File: src/rtl/mem_copy_engine.sv
// Word-by-word memory copy engine. Each word is read into a buffer in one
// cycle, then written to the destination in the next (ascending, forward copy).
module mem_copy_engine #(
  parameter int LEN_W = 12
) (
  input  logic             clk,
  input  logic             rst_n,
  input  logic             start,
  input  logic [31:0]      src,
  input  logic [31:0]      dst,
  input  logic [LEN_W-1:0] len,
  output logic             busy,
  output logic             done,
  output logic [LEN_W-1:0] count,
  output logic [31:0]      mem_a,
  output logic             mem_we,
  output logic [31:0]      mem_wd,
  input  logic [31:0]      mem_rd
);

  typedef enum logic [1:0] {
    IDLE  = 2'd0,
    READ  = 2'd1,
    WRITE = 2'd2,
    DONE  = 2'd3
  } state_t;

  state_t           state_q, state_d;
  logic [31:0]      src_q, dst_q, buf_q;
  logic [LEN_W-1:0] len_q, i_q, count_q;
  logic [31:0]      i_off;
  logic             last_word;

  assign i_off     = 32'(i_q) << 2;
  assign last_word = (i_q == (len_q - LEN_W'(1)));

  always_ff @(posedge clk or negedge rst_n) begin
    if (!rst_n) begin
      state_q <= IDLE;
      src_q   <= '0;
      dst_q   <= '0;
      len_q   <= '0;
      i_q     <= '0;
      count_q <= '0;
      buf_q   <= '0;
    end else begin
      state_q <= state_d;
      case (state_q)
        IDLE: begin
          if (start) begin
            src_q   <= src;
            dst_q   <= dst;
            len_q   <= len;
            i_q     <= '0;
            count_q <= '0;
          end
        end
        READ:  buf_q <= mem_rd;
        WRITE: begin
          count_q <= count_q + LEN_W'(1);
          if (!last_word) i_q <= i_q + LEN_W'(1);
        end
        default: ;
      endcase
    end
  end

  always_comb begin
    state_d = state_q;
    case (state_q)
      IDLE: begin
        if (start) state_d = (len == '0) ? DONE : READ;
      end
      READ:  state_d = WRITE;
      WRITE: state_d = last_word ? DONE : READ;
      DONE:  state_d = IDLE;
      default: state_d = IDLE;
    endcase
  end

  // Outputs depend only on state and registers, so reset clears them at once.
  always_comb begin
    mem_a  = '0;
    mem_we = 1'b0;
    mem_wd = '0;
    busy   = 1'b0;
    done   = 1'b0;
    case (state_q)
      READ: begin
        busy  = 1'b1;
        mem_a = (src_q + i_off) & 32'hFFFF_FFFC;
      end
      WRITE: begin
        busy   = 1'b1;
        mem_we = 1'b1;
        mem_a  = (dst_q + i_off) & 32'hFFFF_FFFC;
        mem_wd = buf_q;
      end
      DONE: done = 1'b1;
      default: ;
    endcase
  end

  assign count = count_q;

endmodule

File: config.mk
export PLATFORM = ihp-sg13g2
export DESIGN_NAME = mem_copy_engine
export DESIGN_NICKNAME = d
export VERILOG_FILES = /design/src/rtl/mem_copy_engine.sv
export SDC_FILE = /design/constraint.sdc
export NUM_CORES = 1
export LEC_CHECK = 0
export BUFFER_PORTS_ARGS = -buffer_cell sg13g2_buf_2
export CAP_MARGIN = 10
export CORE_MARGIN = 20
export CORE_UTILIZATION = 60
export CTS_CLUSTER_SIZE = 5
export DETAILED_ROUTE_END_ITERATION = 10
export PLACE_DENSITY = 0.92
export SETUP_SLACK_MARGIN = 0.2
export SLEW_MARGIN = 20
export SYNTH_ARGS = -nofsm -noshare
export SYNTH_HDL_FRONTEND = slang
export SYNTH_SLANG_ARGS = --single-unit
File: constraint.sdc
create_clock -name clk -period 5.04 [get_ports clk]
set_input_delay 0.504 -clock clk [delete_from_list [all_inputs] [get_ports clk]]
set_output_delay 0.504 -clock clk [all_outputs]
set_load 0.03 [all_outputs]
File: ihp-sg13g2_excerpts/config.mk
# From ihp-sg13g2/config.mk (excerpt)
# The design's config.mk overrides what is set with ?=.
export DONT_USE_CELLS += \
sg13g2_lgcp_1 \
sg13g2_sighold \
sg13g2_slgcp_1 \
sg13g2_dfrbp_2
export MIN_ROUTING_LAYER    ?= Metal2
export MAX_ROUTING_LAYER    ?= Metal5
File: ihp-sg13g2_excerpts/tech.lef
# From ihp-sg13g2/lef/sg13g2_tech.lef (excerpt)
LAYER Metal1
  TYPE ROUTING ;
  DIRECTION HORIZONTAL ;
  PITCH 0.42 ;
  WIDTH 0.16 ;
END Metal1
LAYER Metal2
  TYPE ROUTING ;
  DIRECTION VERTICAL ;
  PITCH 0.48 ;
  WIDTH 0.20 ;
END Metal2
LAYER Metal3
  TYPE ROUTING ;
  DIRECTION HORIZONTAL ;
  PITCH 0.42 ;
  WIDTH 0.20 ;
END Metal3
LAYER Metal4
  TYPE ROUTING ;
  DIRECTION VERTICAL ;
  PITCH 0.48 ;
  WIDTH 0.20 ;
END Metal4
LAYER Metal5
  TYPE ROUTING ;
  DIRECTION HORIZONTAL ;
  PITCH 0.42 ;
  WIDTH 0.20 ;
END Metal5
# From ihp-sg13g2/lef/sg13g2_stdcell.lef (excerpt)
SITE CoreSite
  CLASS CORE ;
  SIZE 0.48 BY 3.78 ;
END CoreSite
File: ihp-sg13g2_excerpts/setRC.tcl
# From ihp-sg13g2/setRC.tcl (excerpt)
# Resistance in kohm and capacitance in pF, per um of wire. Final timing uses extracted values instead.
set_layer_rc -layer Metal2 -resistance 2.53519E-03 -capacitance 1.69121E-04
set_layer_rc -layer Metal3 -resistance 1.54329E-03 -capacitance 1.82832E-04
set_layer_rc -layer Metal4 -resistance 6.31424E-04 -capacitance 1.66454E-04
set_layer_rc -layer Metal5 -resistance 6.84051E-04 -capacitance 8.57431E-05
set_wire_rc -signal -resistance 2.07259E-03 -capacitance 1.73072E-04
set_wire_rc -clock -resistance 2.48603E-03 -capacitance 1.44812E-04
File: ihp-sg13g2_excerpts/cells.lib
/* Excerpt of the cell library that the flow read, with its values unchanged. It holds, for a
   selection of cell families, the type with the most instances after synthesis of the first run.
   Some cells of the worst setup path after layout of the first run are included. Delay tables are
   given for some arcs of that path, cut to the rows and columns near its slews and loads. The other
   tables are samples, cut to their first index points. Other cells, attributes and tables are
   omitted. */
/* ihp-sg13g2/lib/sg13g2_stdcell_typ_1p20V_25C.lib */
library (sg13g2_stdcell_typ_1p20V_25C) {
  delay_model : table_lookup;
  capacitive_load_unit (1,pf);
  leakage_power_unit : "1pW";
  time_unit : "1ns";
  voltage_unit : "1V";
  nom_temperature : 25;
  nom_voltage : 1.2;
  operating_conditions (sg13g2_stdcell_typ_1p20V_25C) {
    process : 1;
    temperature : 25;
    voltage : 1.2;
  }
  power_lut_template (POWER_7x7ds1) {
    variable_1 : input_transition_time;
    variable_2 : total_output_net_capacitance;
  }
  lu_table_template (TIMING_DELAY_7x7ds1) {
    variable_1 : input_net_transition;
    variable_2 : total_output_net_capacitance;
  }
  power_lut_template (passive_POWER_7x1ds1) {
    variable_1 : input_transition_time;
  }
  cell (sg13g2_buf_2) {
    area : 9.072;
    pin (X) {
      direction : "output";
      function : "A";
      max_capacitance : 0.6;
      timing () {
        related_pin : "A";
        timing_sense : positive_unate;
        timing_type : combinational;
        cell_rise (TIMING_DELAY_7x7ds1) {
          index_1 ("0.0966, 0.174");
          index_2 ("0.001, 0.0468");
          values ( \
            "0.0935084, 0.164723", \
            "0.117733, 0.190429" \
          );
        }
      }
    }
    pin (A) {
      direction : "input";
      capacitance : 0.00261926;
    }
  }
  cell (sg13g2_dfrbpq_1) {
    area : 48.9888;
    cell_leakage_power : 510.516;
    pin (Q) {
      direction : "output";
      function : "IQ";
      max_capacitance : 0.3;
      timing () {
        related_pin : "CLK";
        timing_sense : non_unate;
        timing_type : rising_edge;
        cell_fall (TIMING_DELAY_7x7ds1) {
          index_1 ("0.0186, 0.0966");
          index_2 ("0.001, 0.0234");
          values ( \
            "0.154285, 0.209118", \
            "0.191894, 0.246853" \
          );
        }
      }
    }
    pin (CLK) {
      direction : "input";
      capacitance : 0.00276968;
      internal_power () {
        rise_power (passive_POWER_7x1ds1) {
          index_1 ("0.0186, 0.0966, 0.174");
          values ( \
            "0.0110468, 0.0106605, 0.0106869" \
          );
        }
      }
    }
    pin (D) {
      direction : "input";
      capacitance : 0.00141962;
    }
    pin (RESET_B) {
      direction : "input";
      capacitance : 0.00508666;
    }
    ff (IQ,IQN) {
      clear : "RESET_B'";
      clocked_on : "CLK";
      next_state : "D";
    }
  }
  cell (sg13g2_mux2_1) {
    area : 18.144;
    cell_leakage_power : 246.339;
    pin (X) {
      direction : "output";
      function : "(!S*A0)+(S*A1)";
      max_capacitance : 0.3;
      internal_power () {
        related_pin : "S";
        rise_power (POWER_7x7ds1) {
          index_1 ("0.0186, 0.0966, 0.174");
          index_2 ("0.001, 0.0234, 0.039");
          values ( \
            "0.00907677, 0.00945737, 0.00948487", \
            "0.00898543, 0.00934673, 0.00940513", \
            "0.00895423, 0.00924473, 0.00930633" \
          );
        }
      }
    }
    pin (A0) {
      direction : "input";
      capacitance : 0.00278055;
    }
    pin (A1) {
      direction : "input";
      capacitance : 0.00288461;
    }
    pin (S) {
      direction : "input";
      capacitance : 0.00505031;
    }
  }
  cell (sg13g2_nand2_1) {
    area : 7.2576;
    cell_leakage_power : 81.2456;
    pin (Y) {
      direction : "output";
      function : "!(A*B)";
      max_capacitance : 0.3;
    }
    pin (A) {
      direction : "input";
      capacitance : 0.00288593;
    }
    pin (B) {
      direction : "input";
      capacitance : 0.00297812;
    }
  }
  cell (sg13g2_nand3_1) {
    area : 9.072;
    pin (Y) {
      direction : "output";
      function : "!(A*B*C)";
      max_capacitance : 0.3;
      timing () {
        related_pin : "C";
        timing_sense : negative_unate;
        timing_type : combinational;
        cell_fall (TIMING_DELAY_7x7ds1) {
          index_1 ("0.0966, 0.174");
          index_2 ("0.0234, 0.039");
          values ( \
            "0.223763, 0.317191", \
            "0.250183, 0.344842" \
          );
        }
      }
    }
    pin (A) {
      direction : "input";
      capacitance : 0.00287977;
    }
    pin (B) {
      direction : "input";
      capacitance : 0.00300949;
    }
    pin (C) {
      direction : "input";
      capacitance : 0.00297917;
    }
  }
  cell (sg13g2_xnor2_1) {
    area : 14.5152;
    pin (Y) {
      direction : "output";
      function : "!(A^B)";
      max_capacitance : 0.3;
      timing () {
        related_pin : "B";
        timing_sense : non_unate;
        timing_type : combinational;
        cell_fall (TIMING_DELAY_7x7ds1) {
          index_1 ("0.0186, 0.0966, 0.174");
          index_2 ("0.001, 0.0234");
          values ( \
            "0.0417193, 0.137047", \
            "0.0675306, 0.173567", \
            "0.0833229, 0.204682" \
          );
        }
      }
    }
    pin (A) {
      direction : "input";
      capacitance : 0.00562179;
    }
    pin (B) {
      direction : "input";
      capacitance : 0.00508831;
    }
  }
}
# Yosys cells after proc, flatten, opt, wreduce, memory -nomap -nowiden
# Cells that the tools add are included.
[classes] addsub=5 eq_ne=6 n_mux=13 reduce_logical=7
[op_table] op="adder 32 x 14 -> 32 bit" n=2
[op_table] op="case mux 32 bit (2 select lines)" n=1
[op_table] op="case mux 12 bit (2 select lines)" n=2
[op_table] op="two-way mux 32 bit" n=1
[op_table] op="adder 12 x 1 -> 12 bit (second input constant)" n=2
[op_table] op="two-way mux 12 bit" n=2
[op_table] op="== test 12 bit" n=1
[op_table] op="zero test 12 bit" n=1
[op_table] op="subtractor 12 x 1 -> 12 bit (second input constant)" n=1
[op_table] op="case mux 2 bit (4 select lines)" n=1
[op_table] op="two-way mux 2 bit" n=3
[op_table] op="== test 2 bit (second input constant)" n=2
[op_table] op="!= test 2 bit (second input constant)" n=2
[op_table] op="AND reduction 2 bit" n=2
[op_table] op="two-way mux 1 bit" n=3
[op_table] op="AND reduction 3 bit" n=1
[op_table] op="== test 2 x 1 -> 1 bit (second input constant)" n=1
[op_table] op="zero test 2 bit" n=1
[op_table] op="nonzero test 2 bit" n=1
[op_table] op="OR reduction 2 bit" n=1
[word_totals] regBits=134 input_bits=111 out_inout_bits=79

# Longest topological paths before layout
# Gate-level depths: netlist of the first run.
[logic_depth] word_depth=4 ltp_mapped=15

# Worst setup path before layout of the first run
# Ideal clock, no wire load.
[synth_path] path_type="register to output" start="register state_q[0]" end="output mem_a[26]" arrival_time_ns=1.977 required_ns=4.536 path_slack_ns=2.559 path_stages_with_launch=16 path_buffers=5 path_cell_list="dfrbpq_1 buf_16 nand2b_2 buf_8 inv_16 mux2_2 buf_8 xnor2_1 nand3_1 buf_2 o21ai_1 a22oi_1 buf_4 nor4_2 xnor2_1 o21ai_1"
[synth_via] elab_chain_len=2 word_cells_on_any_way=3 cone_classes="2 x eq/ne; 1 x mux"
[synth_lines] element="from (decl)" line="28" source="state_t state_q, state_d;"
[synth_lines] element="from (signal assigned)" line="47" source="state_q <= state_d;"
[synth_lines] element="== test 2 bit / == test 2 x 1 -> 1 bit (equally long branches)" line="88" source="case (state_q)"
[synth_lines] element="case mux 32 bit (2 select lines) (*)" line="88"
[synth_lines] element="to (decl)" line="15" source="output logic [31:0] mem_a,"
# Mark *: on every way between the ends. The rest lies on a longest branch, timed or not.

# Worst setup path after layout of the first run
[layout_path] start="register state_q[0]" end="output mem_a[30]"
# The elaborated chain is that of the path after synthesis.

# Use of the excerpt's cells after synthesis of the first run
[synth_cells_by_type] cell_type="dfrbpq_1" n=130 area_um2=6368.5
[synth_cells_by_type] cell_type="mux2_1" n=125 area_um2=2268.0
[synth_cells_by_type] cell_type="nand2_1" n=70 area_um2=508.0
[synth_cells_by_type] cell_type="xnor2_1" n=27 area_um2=391.9
[synth_cells_by_type] cell_type="nand3_1" n=16 area_um2=145.2
[synth_cells_by_type] cell_type="buf_2" n=2 area_um2=18.1
[synth_cells_by_type] cell_type="other types (32)" n=423 area_um2=4052.6
[synth_cells_by_type] cell_type="total" n=793 area_um2=13752.4

# Slew, load and delay along the final worst setup path of the first run
# Loads are pin plus wire capacitance. Wire resistance can move a delay away from a plain table lookup.
[layout_path_start] path_type="register to output" launch_clock_arrival_ns=0.3552
[layout_arcs] cell_type="dfrbpq_1" pins="CLK -> Q" edge_in_out="rise -> fall" wire_delay_in_ns=0.0000 input_transition_ns=0.0227 load_pF=0.0087 cell_delay_ns=0.1751 out_arrival_ns=0.5303
[layout_arcs] cell_type="nand2b_2" pins="A_N -> Y" edge_in_out="fall -> fall" wire_delay_in_ns=0.0001 input_transition_ns=0.0355 load_pF=0.0474 cell_delay_ns=0.1975 out_arrival_ns=0.7278
[layout_arcs] cell_type="inv_16" pins="A -> Y" edge_in_out="fall -> rise" wire_delay_in_ns=0.0007 input_transition_ns=0.1519 load_pF=0.0545 cell_delay_ns=0.0545 out_arrival_ns=0.7830
[layout_arcs] cell_type="buf_1" pins="A -> X" edge_in_out="rise -> rise" wire_delay_in_ns=0.0018 input_transition_ns=0.0432 load_pF=0.0335 cell_delay_ns=0.1539 out_arrival_ns=0.9387
[layout_arcs] cell_type="mux2_2" pins="S -> X" edge_in_out="rise -> fall" wire_delay_in_ns=0.0005 input_transition_ns=0.1420 load_pF=0.0394 cell_delay_ns=0.2707 out_arrival_ns=1.2098
[layout_arcs] cell_type="xnor2_1" pins="B -> Y" edge_in_out="fall -> rise" wire_delay_in_ns=0.0012 input_transition_ns=0.0962 load_pF=0.0107 cell_delay_ns=0.1363 out_arrival_ns=1.3474
[layout_arcs] cell_type="nand3_1" pins="C -> Y" edge_in_out="rise -> fall" wire_delay_in_ns=0.0000 input_transition_ns=0.1263 load_pF=0.0251 cell_delay_ns=0.2438 out_arrival_ns=1.5912
[layout_arcs] cell_type="o21ai_1" pins="A1 -> Y" edge_in_out="fall -> rise" wire_delay_in_ns=0.0003 input_transition_ns=0.2253 load_pF=0.0184 cell_delay_ns=0.2608 out_arrival_ns=1.8523
[layout_arcs] cell_type="a22oi_1" pins="A2 -> Y" edge_in_out="rise -> fall" wire_delay_in_ns=0.0004 input_transition_ns=0.2236 load_pF=0.0116 cell_delay_ns=0.1660 out_arrival_ns=2.0186
[layout_arcs] cell_type="buf_1" pins="A -> X" edge_in_out="fall -> fall" wire_delay_in_ns=0.0001 input_transition_ns=0.1202 load_pF=0.0418 cell_delay_ns=0.1894 out_arrival_ns=2.2081
[layout_arcs] cell_type="buf_1" pins="A -> X" edge_in_out="fall -> fall" wire_delay_in_ns=0.0008 input_transition_ns=0.1347 load_pF=0.0329 cell_delay_ns=0.1736 out_arrival_ns=2.3825
[layout_arcs] cell_type="nor4_2" pins="C -> Y" edge_in_out="fall -> rise" wire_delay_in_ns=0.0002 input_transition_ns=0.1081 load_pF=0.0075 cell_delay_ns=0.1571 out_arrival_ns=2.5398
[layout_arcs] cell_type="xnor2_1" pins="B -> Y" edge_in_out="rise -> fall" wire_delay_in_ns=0.0001 input_transition_ns=0.1370 load_pF=0.0038 cell_delay_ns=0.0900 out_arrival_ns=2.6299
[layout_arcs] cell_type="o21ai_1" pins="A2 -> Y" edge_in_out="fall -> rise" wire_delay_in_ns=0.0000 input_transition_ns=0.0462 load_pF=0.0072 cell_delay_ns=0.1134 out_arrival_ns=2.7433
[layout_arcs] cell_type="buf_2" pins="A -> X" edge_in_out="rise -> rise" wire_delay_in_ns=0.0001 input_transition_ns=0.1271 load_pF=0.0406 cell_delay_ns=0.1642 out_arrival_ns=2.9076
[layout_path_end] arrival_time_ns=2.9091 required_ns=4.5360 path_slack_ns=1.6269

==> results of run 1 <==
==> worst paths after layout <==
| kind | endpoint | cells after the start |
|---|---|---|
| worst max-delay path | mem_a[30] | 14 |
| max in group asynchronous | dst_q[16] | 5 |
| worst max register to register | i_q[1] | 10 |
| min in group asynchronous | i_q[6] | 1 |
| worst min register to register | count[7] | 2 |
| worst min-delay path | count[7] | 2 |
==> worst max-delay path: stages (launching register included) <==
cell and delay, ps:
dfrbpq_1 180, nand2b_2 200, inv_16 50, buf_1 150, mux2_2 270, xnor2_1 140
nand3_1 240, o21ai_1 260, a22oi_1 170, buf_1 190, buf_1 170, nor4_2 160
xnor2_1 90, o21ai_1 110, buf_2 160
==> flip-flops by register name, summed over array words and instances, names as in the netlist <==
register  count
buf_q        32
i_q          12
len_q        12
src_q        30
count        12
state_q       2
dst_q        30
==> per-layer routing <==
layer / routed length, µm / vias up / global-route usage (%)
Metal1: - / 3317 / -
Metal2: 16400 / 3020 / 28.9
Metal3: 13200 / 220 / 16.7
Metal4: 1270 / 2 / 0.246
Metal5: 26 / - / 0
==> power groups by stage <==
stage	clock network, µW	logic (µW)	registers (µW)
2_1_floorplan	0	1230	2150
3_3_place_gp	0	1550	2210
3_5_place_dp	0	1590	2230
4_1_cts	1330	1630	2230
5_1_grt	1380	1760	2270
6_report	1320	1630	2230
==> stage by stage <==
step | hold slack, ps | power (µW) | cells | cell area [µm²]
floorplan | 278 | 3380 | 794 | 13800
global placement | 284 | 3760 | 991 | 15400
detailed placement | 288 | 3820 | 991 | 15400
CTS | 289 | 5180 | 1042 | 16900
global route | 288 | 5400 | 1042 | 16900
finish | 293 | 5180 | 1042 | 16900
==> logic make-up (layout without fill, tap and decap cells) <==
group           count (synthesis)  count (layout)
simple gates                  285             285
flops                         130             130
mux                           127             127
compound gates                113             113
buf+inv                        95             343
xor+xnor                       42              42
other cells                     1               2
==> final cells by class <==
type / count / area share, %
Inverter: 37 / 1.36
Clock buffer: 49 / 8.90
Multi-Input combinational cell: 567 / 39.0
Clock inverter: 2 / 0.0644
Timing Repair Buffer: 255 / 12.9
Sequential cell: 130 / 37.7
Tie cell: 2 / 0.0859
==> placed cells by master, fill, tap and decap left out <==
master    synthesis  layout
or2_1             4       4
xor2_1           15      15
dfrbpq_1        130     130
nor2_1           51      51
and2_1           47      47
mux2_1          125     125
nand3b_1          4       4
tielo             1       2
buf_8             3      33
nand3_1          16      16
inv_1            36      38
nand2b_1         20      20
nand2_1          70      70
nor4_2            4       4
buf_16            2      16
o21ai_1          52      52
nor3_2            2       2
and3_1            9       9
a22oi_1          21      21
buf_2             2     183
xnor2_1          27      27
and4_1            2       2
a21o_1           10      10
nand4_1           4       4
a21oi_2           1       1
nor3_1           28      28
inv_16            1       1
nor2b_1           9       9
or4_1             2       2
a21oi_1          24      24
or3_1             3       3
mux2_2            2       2
nand2b_2          1       1
a221oi_1          5       5
nor4_1            8       8
nor2_2            1       1
buf_1            50      72
==> results.tsv, run 1 <==
metric	value	unit
DRC viols	0	
wire per inst	29.6	µm
slew margin rel.	85.9	%
outcome	complete, but fails checks	
fin crit share	67.7	%
Via-to-Cell Ratio	6.29	
Core Rows	39	
synth-to-layout area growth	22.9	%
Die ar.	36600	µm²
hold violation total from the final report	0	
share of the synthesized area in the top cell type	46.3	%
sequential share of the synthesized area	46.3	%
maximum vdd drop	5.39	mV
Most used DFF post-synth	dfrbpq_1	
TritonCTS Buffers	49	
vias in the first global route	6613	
layout cell share with drive strength beyond 1	23.4	%
Setup Buffers After CTS	0	
Worst setup SP type	flip-flop	
Synth Register Bits	130	
most common cell in the netlist	dfrbpq_1	
synth unique cells	38	
post-DP HPWL	22.9	mm
Clock Sinks	130	
1st-iter DRT viols	431	
worst setup path startpoint	state_q[0]	
HP Class	reg -> reg	
Syn Inst Count	793	
RSZ-0062 raised after global routing	false	
compound-gate portion of the synthesized area	8.23	%
1st-pass router iterations	5	
Period minus WS final	3410	ps
clk_skew	7.98	ps
power per cell area	307	nW/µm²
top post-synthesis cells by count	130 x dfrbpq_1, 125 x mux2_1, 70 x nand2_1	
Die Y	191	µm
Yosys top cell by area	dfrbpq_1	
P_int	3700	µW
# diodes	0	
die width	191	µm
antenna viol nets, final	0	
CTS tree	done	
Fmax	293	MHz
hold_sp	count[7]	
fillers	903	
grt ovf	0	
crit path max fanout	8	
Clk pin slew, worst setup/hold paths	20	ps
CP endpoint kind	primary output	
Ys Warns	1	
final slew viol count	0	
number of I/O port buffers	183	
largest net degree at the start of global routing	17	
Util after Layout	75.8	%
Leak	0.480	µW
XOR/XNOR share of the synthesized area	4.43	%
mux contribution to synthesized area	16.8	%
H-tree depth	5	
Skew-Pair Late Insertion Delay	360	ps
# hold bufs at CTS	0	
layout net count	1153	
setup TNS	0	ps
GRT Resource Usage Total	11.1	%
sw frac	28.6	%
synthesized-area fraction occupied by and/or/nand/nor cells	18.5	%
Synth area leaders	dfrbpq_1 46%, mux2_1 16%, nand2_1 3.7%	
R2R Path Start	len_q[1]	
Clock Path Buffers	3	
critical path type	reg -> out	
first-pass GRT wire length	46.8	mm
Worst EP arrival	2910	ps
CP required	4540	ps
antenna violations before repair	0	
Final setup viols	0	
Post-Place Setup Slack	2070	ps
# resized after CTS	0	
routed via count	6559	
max-fanout violation count	1	
Max-cap violations	0	
largest family of logic cells by synthesized area	simple AND/OR/NAND/NOR gates	
failing checks	fanout limit	
Starting Density	61.7	%
footprint of the multi-input gates	6590	µm²
I/O pin count	190	
GP Congestion	0.553	
clk root buf	buf_8	
Clk pwr share	25.6	%
slack of the worst reg-to-reg path	2930	ps
# Taps	0	
Post-Syn Area per Cell	17.3	µm²
Slew @ Worst Pin	354	ps
Psw	1480	µW
WL final	30.9	mm
Core Box Area	22300	µm²
final setup margin	1630	ps
Mapped Area	13800	µm²
Combinational Power Share	31.4	%
part of the power in registers	43.1	%
register area	6370	µm²
Power figures use the tool's default switching activity.
==> inputs of run 2 (changes only) <==
--- a/config.mk
+++ b/config.mk
@@ -8,10 +8,10 @@
 export BUFFER_PORTS_ARGS = -buffer_cell sg13g2_buf_2
 export CAP_MARGIN = 10
 export CORE_MARGIN = 20
-export CORE_UTILIZATION = 60
+export CORE_UTILIZATION = 50
 export CTS_CLUSTER_SIZE = 5
 export DETAILED_ROUTE_END_ITERATION = 10
-export PLACE_DENSITY = 0.92
+export PLACE_DENSITY = 0.82
 export SETUP_SLACK_MARGIN = 0.2
 export SLEW_MARGIN = 20
 export SYNTH_ARGS = -nofsm -noshare
==> constraint.sdc (replaced) <==
create_clock -name clk -period 2.95 [get_ports clk]
set_input_delay 0.295 -clock clk [delete_from_list [all_inputs] [get_ports clk]]
set_output_delay 0.295 -clock clk [all_outputs]
set_load 0.03 [all_outputs]
==> run 2 against run 1 <==
Against the previous run: the run still ends with fanout limit unresolved; cell count is 3.5% higher; register-to-register slack worse by 2000 ps; routed wire length shrank 4.6%; sequential share of layout area decreased by 1.0 points; largest cell class unchanged.
==> results.tsv, run 2 (synthesis gave the netlist of run 1 again) <==
metric	value	unit
DRC viols	0	
CTS tree	done	
placed inst area	15400	µm²
Die Y	206	µm
maximum vdd drop	11.7	mV
H-tree depth	5	
number of I/O port buffers	183	
first-pass GRT wire length	43.8	mm
power per cell area	511	nW/µm²
most common cell after layout, fill and taps aside	buf_2	
1st-pass router iterations	5	
RSZ-0062 raised after global routing	true	
antenna viol nets, final	0	
Max-cap violations	0	
fillers	1280	
failing checks	fanout limit	
hold violation total from the final report	0	
Fmax	370	MHz
dpl cells	997	
post-DP HPWL	22.4	mm
clk_skew	7.51	ps
Starting Density	51.1	%
WL final	29.4	mm
Final setup viols	0	
layout cell share with drive strength beyond 1	25.2	%
fin cells	1078	
fin crit share	91.5	%
GRT Resource Usage Total	9.10	%
CP required	2650	ps
I/O pin count	190	
largest registers	buf_q (32), dst_q (30), src_q (30)	
Worst setup SP type	flip-flop	
Core Rows	43	
Power Total	8880	µW
Core Box Area	26900	µm²
max-fanout violation count	1	
most frequent cells in the layout	189 x buf_2, 129 x dfrbpq_1, 122 x mux2_1	
slew margin rel.	79.8	%
synth-to-layout area growth	26.4	%
max FFs per register	32	
Clock Path Buffers	3	
critical path type	reg -> out	
CP endpoint kind	primary output	
final non-filler cell area	17400	µm²
outcome	complete, but fails checks	
Via-to-Cell Ratio	5.88	
# diodes	0	
Leak	0.740	µW
vias in the first global route	6438	
TritonCTS Buffers	49	
Largest Register	buf_q	
Worst EP arrival	2400	ps
Clock Sinks	130	
Die ar.	42400	µm²
clk root buf	buf_8	
die width	206	µm
largest net degree at the start of global routing	17	
GP Congestion	0.565	
setup TNS	0	ps
routed via count	6338	
HP Class	in -> reg	
Period minus WS final	2700	ps
antenna violations before repair	0	
1st-iter DRT viols	297	
Skew-Pair Late Insertion Delay	370	ps
# Taps	0	
grt ovf	0	
Clk pin slew, worst setup/hold paths	20	ps
final slew viol count	0	
layout net count	1189	
wire per inst	27.3	µm
crit path max fanout	8	
Slew @ Worst Pin	507	ps
==> run 2: worst paths after layout <==
kind / slack (ps) / cells past startpoint / endpoint / from
max: 250 / 15 / mem_a[23] / state_q[0]
max reg2reg: 960 / 11 / i_q[6] / len_q[1]
max in group asynchronous: 1800 / 5 / count[1] / rst_n
min: 90 / 3 / dst_q[4] / dst[4]
min reg2reg: 290 / 2 / count[7] / count[7]
min in group asynchronous: 190 / 1 / dst_q[17] / rst_n
==> run 2: what timing repair did <==
item | 4_1_cts | 5_1_grt
endpoints found under the setup margin | 17 | 20
pin swaps | 6 | 17
gates resized for setup | 6 | 23
hold buffers | 0 | 0
setup buffers | 8 | 22
==> run 2: metal layers <==
metal | track usage (%) | wire length, µm | vias up
Metal5 | 0 | 0 | -
Metal3 | 15.5 | 14000 | 134
Metal1 | - | - | 3393
Metal2 | 21.2 | 14600 | 2811
Metal4 | 0.233 | 806 | 0
==> run 2: worst max-delay path, stage by stage (launching register included) <==
cell and delay, ps:
dfrbpq_1 170, nand2b_2 190, inv_16 60, buf_1 80, mux2_2 190, a21o_1 140, a221oi_1 160, buf_2 130
nor3_2 60, buf_8 100, a22oi_1 220, buf_2 160, buf_1 90, xor2_1 130, nor2_1 50, buf_2 120
==> run 2: per-stage QoR <==
stage / util [%] / setup WS, ps / hold slack, ps
floorplan: - / 678 / 278
global placement: 57.4 / 411 / 283
detailed placement: 57.4 / 401 / 289
CTS: 63.4 / 173 / 70.9
global route: 64.6 / 93.1 / 75.3
finish: 64.6 / 250 / 93.9
==> run 2: power breakdown <==
part	internal, µW	total, µW	switching [µW]
sequential	3430	3780	352
clock	1610	2250	646
combinational	1360	2850	1490
==> run 2: layout make-up <==
| class | instances | area [µm²] | area share [%] |
|---|---|---|---|
| clock buffer | 49 | 1500 | 8.65 |
| multi-input combinational | 567 | 6650 | 38.3 |
| clock inverter | 2 | 10.9 | 0.0626 |
| sequential | 130 | 6370 | 36.7 |
| tie | 2 | 14.5 | 0.0835 |
| timing repair buffer | 291 | 2600 | 14.9 |
| inverter | 37 | 230 | 1.33 |
==> inputs of run 3 (changes only) <==
--- a/config.mk
+++ b/config.mk
@@ -11,7 +11,8 @@
 export CORE_UTILIZATION = 50
 export CTS_CLUSTER_SIZE = 5
 export DETAILED_ROUTE_END_ITERATION = 10
-export PLACE_DENSITY = 0.82
+export GPL_ROUTABILITY_DRIVEN = 0
+export PLACE_DENSITY = 0.78
 export SETUP_SLACK_MARGIN = 0.2
 export SLEW_MARGIN = 20
 export SYNTH_ARGS = -nofsm -noshare
==> run 3 against run 2 <==
Against the previous run: the flow still finishes with violations (fanout limit); global-route usage rose by 0.29 points; clock skew rose by 13 ps; critical path depth did not move; hold slack improved by 2.0 ps; cell count barely moved; die area did not move; design area barely moved; combinational power barely moved; routed wire length rose by 2.1%; first-iteration DRC count fell by 30%; power rose by 0.24%; critical path type unchanged; critical endpoint is now mem_a[26].
==> results.tsv, run 3 (synthesis gave the netlist of run 1 again) <==
metric	value	unit
Util after Layout	64.6	%
setup TNS	0	ps
final setup margin	258	ps
TritonCTS Buffers	49	
Core Box Area	26900	µm²
worst setup path startpoint	state_q[0]	
footprint of the multi-input gates	6640	µm²
Die Y	206	µm
Slew @ Worst Pin	412	ps
1st-iter DRT viols	208	
max-fanout violation count	1	
# hold bufs at CTS	0	
1st-pass router iterations	4	
hold_sp	dst[6]	
routed wl Metal4	828	µm
Core Rows	43	
antenna violations before repair	0	
CP required	2650	ps
Clock Path Buffers	3	
most common cell after layout, fill and taps aside	buf_2	
final slew viol count	0	
slew margin rel.	83.6	%
crit path max fanout	7	
HP Class	in -> reg	
Worst EP arrival	2400	ps
power per cell area	512	nW/µm²
layout cell share with drive strength beyond 1	25.0	%
largest net degree at the start of global routing	17	
Leak	0.740	µW
outcome	complete, but fails checks	
CP endpoint kind	primary output	
Final setup viols	0	
antenna viol nets, final	0	
post-DP HPWL	23.1	mm
failing checks	fanout limit	
Via-to-Cell Ratio	5.96	
# Taps	0	
die width	206	µm
Period minus WS final	2690	ps
Max-cap violations	0	
Fmax	372	MHz
Die ar.	42400	µm²
register area	6370	µm²
max FFs per register	32	
RSZ-0062 raised after global routing	true	
Starting Density	51.1	%
grt ovf	0	
R2R Path Start	len_q[1]	
Post-Place Setup Slack	212	ps
Skew-Pair Late Insertion Delay	390	ps
GRT Resource Usage Total	9.39	%
routed via count	6416	
most frequent cells in the layout	188 x buf_2, 128 x dfrbpq_1, 125 x mux2_1	
clk root buf	buf_8	
wl on Metal2	15.0	mm
DRC viols	0	
wire per inst	27.9	µm
# diodes	0	
vias in the first global route	6596	
WL final	30.1	mm
hold violation total from the final report	0	
maximum vdd drop	17.2	mV
Worst setup SP type	flip-flop	
Clk pin slew, worst setup/hold paths	20	ps
synth-to-layout area growth	26.5	%
fillers	1282	
Clock Sinks	130	
clk_skew	20.8	ps
Largest Register	buf_q	
H-tree depth	5	
I/O pin count	190	
layout net count	1188	
largest registers	buf_q (32), dst_q (30), src_q (30)	
number of I/O port buffers	183	
CTS tree	done	
routed wl Metal3	14.2	mm
DR top layer	Metal5	
fin crit share	91.2	%
first-pass GRT wire length	45.6	mm
critical path type	reg -> out	
[run 3: changes by cell type in the layout (fill, tap and decap cells not counted)]
cell	change
mux2_1	+3
mux2_2	-3
nor2_1	+3
nor2_2	-3
and3_1	-2
and3_2	+2
buf_1	-1
buf_16	+1
buf_2	-1
dfrbpq_1	-1
dfrbpq_2	+1
[run 3: final cells by class]
type                            count  area share, %
Clock buffer                       49           8.65
Clock inverter                      2         0.0626
Inverter                           37           1.32
Multi-Input combinational cell    567           38.2
Sequential cell                   130           36.6
Tie cell                            2         0.0834
Timing Repair Buffer              290           15.1
[run 3: per-stage QoR]
step,total power (µW),cells,area [µm²],hold slack (ps)
after floorplan,5780,794,13800,278
after detailed placement,6540,993,15400,289
after global routing,9350,1077,17400,16.3
final,8900,1077,17400,95.9
after global placement,6460,993,15400,287
after CTS,8860,1063,17100,70.8
[run 3: critical path, stage by stage (launching register included)]
cell      delay, ps
dfrbpq_2        180
nand2b_2        110
buf_8            90
inv_16           40
buf_16           70
mux2_1          160
a22oi_1         120
a221oi_1        100
buf_2           110
nor3_2          210
a22oi_1         170
buf_2           150
nor4_2          110
xnor2_1         110
o21ai_1         150
buf_2           160
[run 3: repair_timing]
action	in CTS	in global routing
pin swaps	9	14
gates cloned	0	0
setup endpoints to repair	21	17
gates resized for setup	11	25
endpoints found under the hold margin	0	0
setup buffers	19	14
[run 3: final timing paths]
path	to	slack, ps	cells past startpoint
setup reg to reg	i_q[8]	960	11
setup / recovery	mem_a[26]	260	15
hold reg to reg	count[11]	300	1
max in group asynchronous	len_q[8]	1970	4
hold / removal	dst_q[6]	100	3
min in group asynchronous	dst_q[17]	150	1
[run 3: report_power, final]
part / total [µW] / internal [µW] / switching, µW
Combinational: 2860 / 1370 / 1490
Sequential: 3780 / 3430 / 357
Clock: 2260 / 1610 / 655
[run 3: metal layers]
layer	vias to the layer above	global-route usage, %
Metal1	3383	-
Metal2	2876	22.4
Metal3	155	15.8
Metal4	2	0.0424
Metal5	-	0
